==> src/rtl/alu_logic_pkg.sv <==
// Shared definitions for the arbitrated bitwise logic unit.
package alu_logic_pkg;

  localparam int unsigned WIDTH_DEF = 16;

  typedef enum logic [1:0] {
    OP_AND  = 2'b00,
    OP_OR   = 2'b01,
    OP_XOR  = 2'b10,
    OP_NAND = 2'b11
  } op_e;

  typedef enum logic [1:0] {
    IDLE = 2'b00,
    EXEC = 2'b01,
    DONE = 2'b10
  } state_e;

  function automatic logic [1:0] grant_onehot(input logic id);
    return id ? 2'b10 : 2'b01;
  endfunction

endpackage

==> src/rtl/alu_logic_arbiter_if.sv <==
// Request/result bundle between the issue logic (master) and the shared logic unit (slave).
interface alu_logic_arbiter_if #(
  parameter int unsigned WIDTH = alu_logic_pkg::WIDTH_DEF
) ();

  logic [1:0]       req_valid;
  logic [1:0]       req_ready;
  logic [1:0]       req_op0;
  logic [WIDTH-1:0] req_a0;
  logic [WIDTH-1:0] req_b0;
  logic [1:0]       req_op1;
  logic [WIDTH-1:0] req_a1;
  logic [WIDTH-1:0] req_b1;
  logic             out_valid;
  logic             out_ready;
  logic [WIDTH-1:0] out_data;
  logic             out_id;
  logic             out_zero;
  logic             busy;

  modport master (
    output req_valid, req_op0, req_a0, req_b0, req_op1, req_a1, req_b1, out_ready,
    input  req_ready, out_valid, out_data, out_id, out_zero, busy
  );

  modport slave (
    input  req_valid, req_op0, req_a0, req_b0, req_op1, req_a1, req_b1, out_ready,
    output req_ready, out_valid, out_data, out_id, out_zero, busy
  );

endinterface

==> src/rtl/alu_logic_arbiter_logic_unit.sv <==
// Combinational bitwise AND/OR/XOR/NAND slice, one gate set per bit.
module logic_unit
  import alu_logic_pkg::*;
#(
  parameter int unsigned WIDTH = WIDTH_DEF
) (
  input  logic [1:0]       i_op,
  input  logic [WIDTH-1:0] i_a,
  input  logic [WIDTH-1:0] i_b,
  output logic [WIDTH-1:0] o_y
);

  logic [WIDTH-1:0] w_and;
  logic [WIDTH-1:0] w_or;
  logic [WIDTH-1:0] w_xor;

  for (genvar g = 0; g < WIDTH; g++) begin : g_bit
    assign w_and[g] = i_a[g] & i_b[g];
    assign w_or[g]  = i_a[g] | i_b[g];
    assign w_xor[g] = i_a[g] ^ i_b[g];
    // op[1] picks the XOR/NAND pair, op[0] the second member of each pair.
    assign o_y[g]   = i_op[1] ? (i_op[0] ? ~w_and[g] : w_xor[g])
                              : (i_op[0] ?  w_or[g]  : w_and[g]);
  end

endmodule

==> src/rtl/alu_logic_arbiter.sv <==
// Round-robin share of one logic unit between two requesters; one operation in flight at a time.
module alu_logic_arbiter
  import alu_logic_pkg::*;
#(
  parameter int unsigned WIDTH = WIDTH_DEF
) (
  input  logic              clk,
  input  logic              rst,
  alu_logic_arbiter_if.slave bus
);

  state_e           r_state;
  logic             r_last_grant;
  logic             r_id;
  logic [1:0]       r_op;
  logic [WIDTH-1:0] r_a;
  logic [WIDTH-1:0] r_b;
  logic             r_out_valid;
  logic [WIDTH-1:0] r_out_data;
  logic             r_out_id;
  logic             r_out_zero;
  logic             r_busy;

  logic             w_accept;
  logic             w_grant_id;
  logic [1:0]       w_sel_op;
  logic [WIDTH-1:0] w_sel_a;
  logic [WIDTH-1:0] w_sel_b;
  logic [WIDTH-1:0] w_y;

  // On a tie the requester that did not own the last handed-off result wins.
  assign w_grant_id = (&bus.req_valid) ? ~r_last_grant : bus.req_valid[1];
  assign w_accept   = (r_state == IDLE) && (|bus.req_valid) && !rst;

  assign bus.req_ready = w_accept ? grant_onehot(w_grant_id) : 2'b00;

  assign w_sel_op = w_grant_id ? bus.req_op1 : bus.req_op0;
  assign w_sel_a  = w_grant_id ? bus.req_a1  : bus.req_a0;
  assign w_sel_b  = w_grant_id ? bus.req_b1  : bus.req_b0;

  logic_unit #(
    .WIDTH(WIDTH)
  ) u_logic_unit (
    .i_op(r_op),
    .i_a (r_a),
    .i_b (r_b),
    .o_y (w_y)
  );

  always_ff @(posedge clk or posedge rst) begin
    if (rst) begin
      r_state      <= IDLE;
      r_last_grant <= 1'b1;
      r_id         <= 1'b0;
      r_op         <= 2'b00;
      r_a          <= '0;
      r_b          <= '0;
      r_out_valid  <= 1'b0;
      r_out_data   <= '0;
      r_out_id     <= 1'b0;
      r_out_zero   <= 1'b0;
      r_busy       <= 1'b0;
    end else begin
      unique case (r_state)
        IDLE: begin
          if (w_accept) begin
            r_op    <= w_sel_op;
            r_a     <= w_sel_a;
            r_b     <= w_sel_b;
            r_id    <= w_grant_id;
            r_busy  <= 1'b1;
            r_state <= EXEC;
          end
        end
        EXEC: begin
          r_out_data  <= w_y;
          r_out_zero  <= (w_y == '0);
          r_out_id    <= r_id;
          r_out_valid <= 1'b1;
          r_state     <= DONE;
        end
        DONE: begin
          // Fairness pointer moves on handoff only, so a stalled result keeps its priority slot.
          if (bus.out_ready) begin
            r_last_grant <= r_id;
            r_out_valid  <= 1'b0;
            r_busy       <= 1'b0;
            r_state      <= IDLE;
          end
        end
        default: r_state <= IDLE;
      endcase
    end
  end

  assign bus.out_valid = r_out_valid;
  assign bus.out_data  = r_out_data;
  assign bus.out_id    = r_out_id;
  assign bus.out_zero  = r_out_zero;
  assign bus.busy      = r_busy;

endmodule

==> src/flat_wrapper.sv <==
// flat-port wrapper written by rule: the top's interface ports become plain ports
module alu_logic_arbiter_flat import alu_logic_pkg::*;
#(
  parameter int unsigned WIDTH = WIDTH_DEF
)
  (clk, rst, bus_req_valid, bus_req_op0, bus_req_a0, bus_req_b0, bus_req_op1, bus_req_a1, bus_req_b1, bus_out_ready, bus_req_ready, bus_out_valid, bus_out_data, bus_out_id, bus_out_zero, bus_busy);
  alu_logic_arbiter_if #(.WIDTH(WIDTH)) bus_i ();
  input  logic clk;
  input  logic rst;
  input wire logic [$bits(bus_i.req_valid)-1:0] bus_req_valid;
  input wire logic [$bits(bus_i.req_op0)-1:0] bus_req_op0;
  input wire logic [$bits(bus_i.req_a0)-1:0] bus_req_a0;
  input wire logic [$bits(bus_i.req_b0)-1:0] bus_req_b0;
  input wire logic [$bits(bus_i.req_op1)-1:0] bus_req_op1;
  input wire logic [$bits(bus_i.req_a1)-1:0] bus_req_a1;
  input wire logic [$bits(bus_i.req_b1)-1:0] bus_req_b1;
  input wire logic [$bits(bus_i.out_ready)-1:0] bus_out_ready;
  output wire logic [$bits(bus_i.req_ready)-1:0] bus_req_ready;
  output wire logic [$bits(bus_i.out_valid)-1:0] bus_out_valid;
  output wire logic [$bits(bus_i.out_data)-1:0] bus_out_data;
  output wire logic [$bits(bus_i.out_id)-1:0] bus_out_id;
  output wire logic [$bits(bus_i.out_zero)-1:0] bus_out_zero;
  output wire logic [$bits(bus_i.busy)-1:0] bus_busy;
  assign bus_i.req_valid = bus_req_valid;
  assign bus_i.req_op0 = bus_req_op0;
  assign bus_i.req_a0 = bus_req_a0;
  assign bus_i.req_b0 = bus_req_b0;
  assign bus_i.req_op1 = bus_req_op1;
  assign bus_i.req_a1 = bus_req_a1;
  assign bus_i.req_b1 = bus_req_b1;
  assign bus_i.out_ready = bus_out_ready;
  assign bus_req_ready = bus_i.req_ready;
  assign bus_out_valid = bus_i.out_valid;
  assign bus_out_data = bus_i.out_data;
  assign bus_out_id = bus_i.out_id;
  assign bus_out_zero = bus_i.out_zero;
  assign bus_busy = bus_i.busy;
  alu_logic_arbiter #(.WIDTH(WIDTH)) u_core (.clk(clk), .rst(rst), .bus(bus_i));
endmodule
==> config.mk <==
export PLATFORM = asap7
export DESIGN_NAME = alu_logic_arbiter_flat
export DESIGN_NICKNAME = d
export VERILOG_FILES = /design/src/rtl/alu_logic_pkg.sv /design/src/rtl/alu_logic_arbiter_if.sv /design/src/rtl/alu_logic_arbiter_logic_unit.sv /design/src/rtl/alu_logic_arbiter.sv /design/src/flat_wrapper.sv
export SDC_FILE = /design/constraint.sdc
export NUM_CORES = 1
export LEC_CHECK = 0
export ABC_AREA = 1
export BUFFER_PORTS_ARGS = -buffer_cell BUFx2_ASAP7_75t_R
export CAP_MARGIN = 20
export CORE_ASPECT_RATIO = 0.6
export CORE_MARGIN = 2.5
export CORE_UTILIZATION = 50
export CORNER = TC
export CTS_CLUSTER_DIAMETER = 8
export DETAILED_ROUTE_END_ITERATION = 10
export HOLD_SLACK_MARGIN = 5.0
export MAX_ROUTING_LAYER = M5
export PLACE_DENSITY = 0.78
export SLEW_MARGIN = 10
export SYNTH_ARGS = -nofsm -noshare
export SYNTH_HDL_FRONTEND = slang
export SYNTH_SLANG_ARGS = --single-unit
==> constraint.sdc <==
# times in ps, capacitances in fF
create_clock -name clk -period 250 [get_ports clk]
set_input_delay 12.5 -clock clk [delete_from_list [all_inputs] [get_ports clk]]
set_output_delay 12.5 -clock clk [all_outputs]
set_load 2 [all_outputs]
==> out/results.tsv, run 1 <==
metric	value	unit
status	finished, violations left	
failing checks	setup timing	
fmax	3730	MHz
gpl congestion	0.582	
nets	862	
clock skew	3.80	ps
unrepaired setup endpoints after global routing	true	
synthesized cell area	54.1	um^2
CTS Buf Count	9	
Reg power frac	29.2	%
Final setup viols	17	
IO buf count	94	
Crit path buffers/inverters	4	
TNS Setup	-112	ps
htree depth	3	
maximum root-to-sink buffer count	2	
Clock Latency Late Sink	62	ps
Max transition margin	72.2	%
CP cell instances	INVx2 -> OR3x1 -> BUFx3 -> NOR2x2 -> BUFx6f -> BUFx6f	
CP Launch Type	flip-flop	
Site Rows	29	
net switching power	0.000868	W
Routed Antenna Nets	0	
Seq/Total Area, Yosys	40.7	%
part of the cycle the worst path needs	107	%
slowest stage delay, CP	66	ps
sw frac	44.6	%
synthesis-to-layout area growth	57.9	%
wire per inst	2.13	um
CTS Sinks	58	
io pins	95	
dpl ws	2.63	ps
Avg Inst Size Synth	0.132	um^2
CP top delay family	buffers and inverters	
Cells after Synth	409	
Post-synth ARST share	100	%
Fillers	404	
DIE HEIGHT	13.1	um
Initial Util	51.8	%
worst path arrival time	256	ps
clock power share	12.9	%
Critical-path top delay cell	DFFASRHQNx1	
Die W	18.4	um
Worst-Margin Slew	89.1	ps
Slew Limit Fails	0	
Worst VDD drop	7.50	mV
Comb pwr share	57.8	%
critical path peak fanout	3	
final WL	1820	um
first-pass GRT wire length	2280	um
GR Util All Layers	9.70	%
post-layout util	81.7	%
Worst Path Required	238	ps
fin worst setup slack	-18.2	ps
1st-pass router iterations	4	
drt drc	0	
via count of the routed design	5461	
Critical Path End Type	output port	
Core Area	104	um^2
Worst-path clk slew	21	ps
DIE AREA	241	um^2
kind of critical path	reg -> out	
TritonCTS clock tree	done	
vias in the first global route	4579	
commonest non-fill, non-tap cell in the layout	BUFx2	
drt initial violations	115	
Via density	6.41	
MaxCap Viol Count	0	
Synth Warn #	1	
most frequent cells in the layout	BUFx2 (295), INVx1 (84), DFFASRHQNx1 (58), TIEHIx1 (58), OAI21x1 (52)	
GR Overflow Total	0	
Yosys reg bits	58	
largest net degree at the start of global routing	29	
share of cells above drive strength 1	47.6	%
ys flop type	DFFASRHQNx1	
Power Internal	0.00108	W
placed wire-length estimate	1020	um
PwrDens	22800	nW/um^2
P_leak	64.7	nW
minimum clock period	268	ps
Yosys cell types	27	
Hold Fails Final Rpt	0	
n_diodes	0	
most frequent CP cell	BUFx6f	
CTS root buffer	BUFx4	
min-delay worst type	in -> reg	
flip-flops by register name, summed over array words and instances, names as in the netlist:
signal                flops
u_core.bus.busy           1
u_core.r_id               1
u_core.r_state            2
u_core.bus.out_zero       1
u_core.r_a               16
u_core.bus.out_valid      1
u_core.bus.out_id         1
u_core.r_op               2
u_core.r_last_grant       1
u_core.bus.out_data      16
u_core.r_b               16
worst min-delay path, cell delays in order:
cell	delay (ps)
BUFx2	15
BUFx2	18
NAND2x1	13
OAI21x1	8
AO21x1	18
power groups by stage:
stage / combinational, W / sequential (W) / clock (W)
2_1_floorplan: 0.000810 / 0.000555 / 0
3_3_place_gp: 0.000972 / 0.000567 / 0
3_5_place_dp: 0.000989 / 0.000572 / 0
4_1_cts: 0.00104 / 0.000564 / 0.000252
5_1_grt: 0.00117 / 0.000576 / 0.000261
6_report: 0.00113 / 0.000569 / 0.000252
repair_timing:
| item | in CTS | in global routing |
|---|---|---|
| resized for setup | 12 | 24 |
| hold buffers | 129 | 73 |
| cloned | 0 | 5 |
| endpoints found under the hold margin | 66 | 34 |
| setup endpoints to repair | 3 | 35 |
| setup buffers | 7 | 3 |
| pin swaps | 2 | 16 |
worst paths after layout:
check | to | from | slack [ps] | cells after the start
max in group asynchronous | u_core.r_a[15]$_DFFE_PP0P_ | rst | 142 | 6
worst max register to register | u_core.r_a[2]$_DFFE_PP0P_ | u_core.r_state[0]$_DFFE_PP0P_ | -11 | 9
worst min-delay path | u_core.r_b[2]$_DFFE_PP0P_ | bus_req_b1[2] | 7 | 5
worst min register to register | u_core.bus.out_data[10]$_DFFE_PP0P_ | u_core.bus.out_data[10]$_DFFE_PP0P_ | 58 | 1
min in group asynchronous | u_core.r_op[0]$_DFFE_PP0P_ | rst | 18 | 5
worst max-delay path | bus_req_ready[1] | u_core.r_state[0]$_DFFE_PP0P_ | -18 | 6
logic make-up (layout without fill, tap and decap cells):
family | count (synthesis) | in the layout | share of synthesized area (%)
other cells | 1 | 58 | 0.0809
compound gates | 139 | 139 | 29.8
fa+ha+maj | 5 | 5 | 1.21
simple gates | 95 | 95 | 16.7
buf+inv | 111 | 439 | 11.5
flops | 58 | 58 | 40.7
final cells by class:
cell class | instances | area, um^2 | share of cell area (%)
timing repair buffer | 331 | 26.9 | 31.5
multi-input combinational | 239 | 25.9 | 30.3
sequential | 58 | 22.0 | 25.8
inverter | 91 | 4.23 | 4.95
tie | 58 | 2.54 | 2.97
clock buffer | 16 | 2.07 | 2.43
tap | 58 | 1.69 | 1.98
timing repair inverter | 1 | 0.117 | 0.137
metal layers:
layer	GRT usage (%)	vias up	share of wire, %	routed length, um
M7	-	-	0	0
M6	-	0	0	0
M5	2.92	0	5.5	99
M4	4.04	72	16	286
M3	14.7	509	48	863
M2	14.9	2872	31	567
M1	-	2008	-	-
per-stage QoR:
stage                     hold slack, ps  cell area, um^2  total power (W)  cells
final                               6.55             85.4          0.00195    852
after detailed placement            31.2             65.5          0.00156    619
after global routing                3.07             85.4          0.00200    852
after floorplan                     8.87             56.6          0.00136    466
after CTS                          -30.3             78.0          0.00185    771
after global placement              30.6             65.5          0.00154    619
cells in the mapped netlist, drive strengths merged (5+ instances only):
cell type	n	share of area [%]
OAI21	52	11
AOI21	20	4.3
AOI22	26	7.0
OA21	7	1.3
AND2	7	1.1
NAND2	47	7.6
MAJ	5	1.2
BUF	20	3.9
NOR2	27	4.6
DFFASRHQN	58	41
AO21	30	4.9
INV	91	7.6
No activity file was read; power rests on OpenSTA's default activity.
==> run 2, diff against run 1 <==
--- a/config.mk
+++ b/config.mk
@@ -17,6 +17,7 @@
 export HOLD_SLACK_MARGIN = 5.0
 export MAX_ROUTING_LAYER = M5
 export PLACE_DENSITY = 0.78
+export RECOVER_POWER = 50
 export SLEW_MARGIN = 10
 export SYNTH_ARGS = -nofsm -noshare
 export SYNTH_HDL_FRONTEND = slang
==> run 2 against run 1 <==
- the flow still finishes with violations (setup timing)
- hold slack better by 0.47 ps
- cell count is the same
- via count shrank 0.68%
- combinational power barely moved
- utilization is 0.070 points lower
- sequential share of layout area barely moved
- largest power group unchanged
==> out/results.tsv, run 2 (synthesis results as in run 1) <==
metric	value	unit	change
IO buf count	94		unchanged
nets	862		unchanged
Core Area	104	um^2	unchanged
DIE AREA	241	um^2	unchanged
via count of the routed design	5424		was 5461
synthesis-to-layout area growth	57.8	%	was 57.9%
minimum clock period	268	ps	about the same
DIE HEIGHT	13.1	um	unchanged
MaxCap Viol Count	0		unchanged
wire per inst	2.13	um	about the same
Fillers	404		unchanged
CP Launch Type	flip-flop		unchanged
Routed Antenna Nets	0		unchanged
FF+latch area	22.0	um^2	unchanged
failing checks	setup timing		unchanged
most frequent CP cell	BUFx6f		unchanged
CTS Sinks	58		unchanged
share of cells above drive strength 1	47.6	%	unchanged
CTS Buf Count	9		unchanged
Final setup viols	16		was 17
gpl congestion	0.582		unchanged
most frequent cells in the layout	BUFx2 (296), INVx1 (84), DFFASRHQNx1 (58), TIEHIx1 (58), OAI21x1 (52)		was BUFx2 (295), INVx1 (84), DFFASRHQNx1 (58), TIEHIx1 (58), OAI21x1 (52)
GR Overflow Total	0		unchanged
TritonCTS clock tree	done		unchanged
worst path arrival time	256	ps	about the same
fin worst setup slack	-18.0	ps	was -18.2 ps
P_leak	64.5	nW	was 64.7 nW
final instance area	85.3	um^2	was 85.4 um^2
WL M2	561	um	was 567 um
Max transition margin	59.6	%	was 72.2%
1st-pass router iterations	4		unchanged
Via density	6.37		was 6.41
Crit path buffers/inverters	4		unchanged
htree depth	3		unchanged
io pins	95		unchanged
Worst Path Required	238	ps	about the same
Worst VDD drop	7.50	mV	about the same
kind of critical path	reg -> out		unchanged
largest net degree at the start of global routing	29		unchanged
DP Area	65.5	um^2	unchanged
Initial Util	51.8	%	unchanged
drt drc	0		unchanged
part of the cycle the worst path needs	107	%	about the same
critical path peak fanout	3		unchanged
unrepaired setup endpoints after global routing	true		unchanged
commonest non-fill, non-tap cell in the layout	BUFx2		unchanged
Hold Fails Final Rpt	0		unchanged
vias in the first global route	4579		unchanged
multi-input logic area	25.9	um^2	unchanged
Clock Latency Late Sink	63	ps	was 62 ps
Critical Path End Type	output port		unchanged
Die W	18.4	um	unchanged
clock skew	4.20	ps	was 3.80 ps
drt initial violations	102		was 115
Site Rows	29		unchanged
PwrDens	22800	nW/um^2	about the same
Worst-path clk slew	20	ps	was 21 ps
CP top delay family	buffers and inverters		unchanged
status	finished, violations left		unchanged
Worst-Margin Slew	129	ps	was 89.1 ps
fmax	3730	MHz	about the same
M4 WL post-DR	289	um	was 286 um
first-pass GRT wire length	2280	um	unchanged
TNS Setup	-99.4	ps	was -112 ps
GR Util All Layers	9.70	%	unchanged
min-delay worst type	in -> reg		unchanged
slowest stage delay, CP	66	ps	about the same
placed wire-length estimate	1020	um	unchanged
Critical-path top delay cell	DFFASRHQNx1		unchanged
final WL	1810	um	was 1820 um
Slew Limit Fails	0		unchanged
Min Hold Slack	7.01	ps	was 6.55 ps
DR WL M3	863	um	unchanged
maximum root-to-sink buffer count	2		unchanged
CP cell instances	INVx2 -> OR3x1 -> BUFx3 -> NOR2x2 -> BUFx6f -> BUFx6f		unchanged
n_diodes	0		unchanged
CTS root buffer	BUFx4		unchanged
run 2: changes by cell type in the layout (fill, tap and decap cells not counted):
cell	previous run	this run
BUFx2	295	296
BUFx6f	9	8
run 2: routing by layer:
metal / vias up / global-route usage (%) / part of all wire [%]
M1: 2008 / - / -
M7: - / - / 0
M5: 0 / 2.92 / 5.4
M6: 0 / - / 0
M3: 485 / 14.7 / 48
M4: 75 / 4.04 / 16
M2: 2856 / 14.9 / 31
run 2: per-stage QoR:
stage                     total power [W]  util, %  setup slack [ps]  cells
after floorplan                   0.00136        -             -5.00    466
after global placement            0.00154     62.7              4.74    619
after detailed placement          0.00156     62.7              2.63    619
after CTS                         0.00185     74.6             -11.3    771
after global routing              0.00200     81.7             -26.6    852
final                             0.00195     81.7             -18.0    852
run 2: what timing repair did:
action / 4_1_cts / 5_1_grt
gates resized for setup: 12 / 24
endpoints found under the hold margin: 66 / 34
setup endpoints to repair: 3 / 35
gates cloned: 0 / 5
pin swaps: 2 / 16
setup buffers: 7 / 3
hold buffers: 129 / 73
run 2: path summary, 6_finish.rpt:
kind / startpoint / endpoint / slack (ps) / cells past startpoint
min in group asynchronous: rst / u_core.r_a[0]$_DFFE_PP0P_ / 16 / 5
max in group asynchronous: rst / u_core.bus.out_data[1]$_DFFE_PP0P_ / 127 / 6
worst max register to register: u_core.r_state[0]$_DFFE_PP0P_ / u_core.r_a[2]$_DFFE_PP0P_ / -11 / 9
worst max-delay path: u_core.r_state[0]$_DFFE_PP0P_ / bus_req_ready[1] / -18 / 6
worst min-delay path: bus_req_b1[2] / u_core.r_b[2]$_DFFE_PP0P_ / 7 / 5
worst min register to register: u_core.bus.out_data[10]$_DFFE_PP0P_ / u_core.bus.out_data[10]$_DFFE_PP0P_ / 58 / 1
run 2: area by class of cell:
cell class	instances	share of cell area (%)
timing repair buffer	331	31.4
multi-input combinational	239	30.3
sequential	58	25.8
inverter	91	4.96
tie	58	2.97
clock buffer	16	2.43
tap	58	1.98
timing repair inverter	1	0.137
run 2: power by group:
group          switching, W  internal (W)  leakage (nW)
Combinational      0.000635      0.000489          52.0
Sequential         0.000131      0.000439          9.85
Clock              0.000101      0.000151          2.64
run 2: worst reg2reg max path, delay by kind of cell, from the launching register on:
family,cells,stage delay [ps]
buf+inv,4,83
flops,1,66
simple gates,3,65
compound gates,2,29
==> run 3, diff against run 2 <==
--- a/config.mk
+++ b/config.mk
@@ -8,15 +8,17 @@
 export ABC_AREA = 1
 export BUFFER_PORTS_ARGS = -buffer_cell BUFx2_ASAP7_75t_R
 export CAP_MARGIN = 20
+export CELL_PAD_IN_SITES_DETAIL_PLACEMENT = 1
+export CELL_PAD_IN_SITES_GLOBAL_PLACEMENT = 2
 export CORE_ASPECT_RATIO = 0.6
 export CORE_MARGIN = 2.5
-export CORE_UTILIZATION = 50
+export CORE_UTILIZATION = 32
 export CORNER = TC
 export CTS_CLUSTER_DIAMETER = 8
 export DETAILED_ROUTE_END_ITERATION = 10
 export HOLD_SLACK_MARGIN = 5.0
 export MAX_ROUTING_LAYER = M5
-export PLACE_DENSITY = 0.78
+export PLACE_DENSITY_LB_ADDON = 0.1
 export RECOVER_POWER = 50
 export SLEW_MARGIN = 10
 export SYNTH_ARGS = -nofsm -noshare
==> run 3 against run 2 <==
- the flow still finishes with violations (setup timing)
- via count is 6.3% lower
- die area is 36% higher
- cell count is 2.6% higher
- combinational power hardly changed
==> out/results.tsv, run 3 (synthesis results as in run 1) <==
metric	value	unit	change
drt drc	0		unchanged
commonest non-fill, non-tap cell in the layout	BUFx2		unchanged
Worst VDD drop	4.97	mV	was 7.50 mV
fin worst setup slack	-16.3	ps	was -18.0 ps
CTS Buf Count	9		unchanged
TritonCTS clock tree	done		unchanged
failing checks	setup timing		unchanged
MaxCap Viol Count	0		unchanged
Site Rows	36		was 29
htree depth	3		unchanged
CP Launch Type	flip-flop		unchanged
critical path peak fanout	2		was 3
Critical Path End Type	output port		unchanged
final WL	1740	um	was 1810 um
kind of critical path	reg -> out		unchanged
Core Area	163	um^2	was 104 um^2
part of the cycle the worst path needs	107	%	about the same
placed wire-length estimate	1190	um	was 1020 um
Routed Antenna Nets	0		unchanged
drt initial violations	81		was 102
minimum clock period	266	ps	was 268 ps
gpl congestion	0.552		was 0.582
nets	870		was 862
most frequent cells in the layout	BUFx2 (300), INVx1 (85), DFFASRHQNx1 (58), TIEHIx1 (58), OAI21x1 (52)		was BUFx2 (296), INVx1 (84), DFFASRHQNx1 (58), TIEHIx1 (58), OAI21x1 (52)
HP Start	bus_req_b1[10]		was bus_req_b1[2]
maximum root-to-sink buffer count	2		unchanged
PwrDens	22500	nW/um^2	was 22800 nW/um^2
io pins	95		unchanged
min-delay worst type	in -> reg		unchanged
multi-input logic area	26.1	um^2	was 25.9 um^2
worst path arrival time	254	ps	was 256 ps
CTS root buffer	BUFx4		unchanged
GR Overflow Total	0		unchanged
status	finished, violations left		unchanged
slowest stage delay, CP	65	ps	was 66 ps
FF+latch area	22.0	um^2	unchanged
Via density	5.81		was 6.37
share of cells above drive strength 1	48.5	%	was 47.6%
Max transition margin	64.2	%	was 59.6%
vias in the first global route	4784		was 4579
IO buf count	94		unchanged
Worst Reg-to-Reg Cells	8		was 9
Critical-path top delay cell	DFFASRHQNx1		unchanged
CP cell instances	INVx2 -> OR3x1 -> AO21x2 -> NOR2x2 -> BUFx6f -> BUFx6f		was INVx2 -> OR3x1 -> BUFx3 -> NOR2x2 -> BUFx6f -> BUFx6f
Hold Fails Final Rpt	0		unchanged
Slew Limit Fails	0		unchanged
Worst Path Required	238	ps	about the same
GR Util All Layers	7.87	%	was 9.70%
WL M2	670	um	was 561 um
setup slack, reg-to-reg	-12	ps	was -11 ps
Worst Hold Path Cells	5		unchanged
P_leak	63.7	nW	was 64.5 nW
via count of the routed design	5080		was 5424
Fillers	1260		was 404
Worst-Margin Slew	114	ps	was 129 ps
CTS Sinks	58		unchanged
1st-pass router iterations	4		unchanged
Initial Util	33.2	%	was 51.8%
clock skew	3.95	ps	was 4.20 ps
worst r2r src	u_core.r_state[0]$_DFFE_PP0P_		unchanged
synthesis-to-layout area growth	58.7	%	was 57.8%
dpl ws	-1.35	ps	was 2.63 ps
Die W	21.8	um	was 18.4 um
unrepaired setup endpoints after global routing	true		unchanged
TNS Setup	-185	ps	was -99.4 ps
Clock Latency Late Sink	62	ps	was 63 ps
M4 WL post-DR	158	um	was 289 um
Final setup viols	22		was 16
wire per inst	1.99	um	was 2.13 um
n_diodes	0		unchanged
Hold Path End	u_core.r_b[10]$_DFFE_PP0P_		was u_core.r_b[2]$_DFFE_PP0P_
first-pass GRT wire length	2530	um	was 2280 um
largest net degree at the start of global routing	29		unchanged
reg-to-reg endpoint	u_core.r_b[6]$_DFFE_PP0P_		was u_core.r_a[2]$_DFFE_PP0P_
DIE HEIGHT	15.1	um	was 13.1 um
Worst-path clk slew	21	ps	was 20 ps
DR WL M3	816	um	was 863 um
most frequent CP cell	BUFx6f		unchanged
DIE AREA	328	um^2	was 241 um^2
fmax	3760	MHz	was 3730 MHz
run 3: changes by cell type in the layout (fill, tap and decap cells not counted), sizes merged:
cell  previous run  this run
BUF            347       352
INV             92        95
run 3: worst max path at each step:
stage | startpoint | to | depth (start not counted)
6_report | u_core.r_state[0]$_DFFE_PP0P_ | bus_req_ready[0] | 6
3_3_place_gp | u_core.r_op[0]$_DFFE_PP0P_ | u_core.bus.out_zero$_DFFE_PP0P_ | 8
2_1_floorplan | u_core.r_state[0]$_DFFE_PP0P_ | u_core.r_a[0]$_DFFE_PP0P_ | 7
5_1_grt | u_core.r_state[0]$_DFFE_PP0P_ | bus_req_ready[0] | 6
3_5_place_dp | u_core.r_op[1]$_DFFE_PP0P_ | u_core.bus.out_zero$_DFFE_PP0P_ | 9
4_1_cts | u_core.r_state[1]$_DFFE_PP0P_ | bus_req_ready[0] | 6
run 3: metrics by stage:
stage	utilization (%)	area [um^2]	total power (W)	hold WS (ps)	instances
after detailed placement	40.9	66.6	0.00162	28.7	643
after global placement	40.9	66.6	0.00160	28.2	643
after floorplan	-	56.6	0.00136	8.87	466
after global routing	52.7	85.8	0.00202	6.04	874
final	52.7	85.8	0.00193	8.69	874
after CTS	48.8	79.4	0.00190	-31.4	800
run 3: power by group:
part           switching, W  internal, W  leakage (nW)  total [W]
clock              0.000108     0.000117          2.21   0.000224
sequential         0.000126     0.000438          9.85   0.000564
combinational      0.000627     0.000513          51.6    0.00114
total              0.000860      0.00107          63.7    0.00193
run 3: critical path, delay by kind of cell (launching register included):
kind | cells | cell delay, ps
DFF | 1 | 65
AOI/OAI and AO/OA | 1 | 33
and+or+nand+nor | 2 | 48
buffers and inverters | 3 | 44
run 3: per-layer routing:
layer  GRT usage (%)  share of wire (%)  vias to the layer above
M7                 -                  0                        -
M6                 -                  0                        0
M5              2.19                5.5                        0
M4              2.97                9.1                       64
M3              11.7                 47                      236
M2              12.6                 39                     2756
M1                 -                  -                     2024
run 3: layout make-up:
type,instances,area share [%]
Timing Repair Buffer,339,31.4
Multi-Input combinational cell,239,30.4
Sequential cell,58,25.6
Inverter,91,4.96
Tie cell,58,2.96
Tap cell,72,2.45
Clock buffer,13,1.80
Clock inverter,3,0.289
Timing Repair inverter,1,0.102
run 3: timing repair:
action,4_1_cts,5_1_grt
endpoints found under the setup margin,5,37
hold buffers,134,70
pin swaps,2,21
setup buffers,7,1
gates resized for setup,15,21
cloned,0,3
hold endpoints to repair,55,34
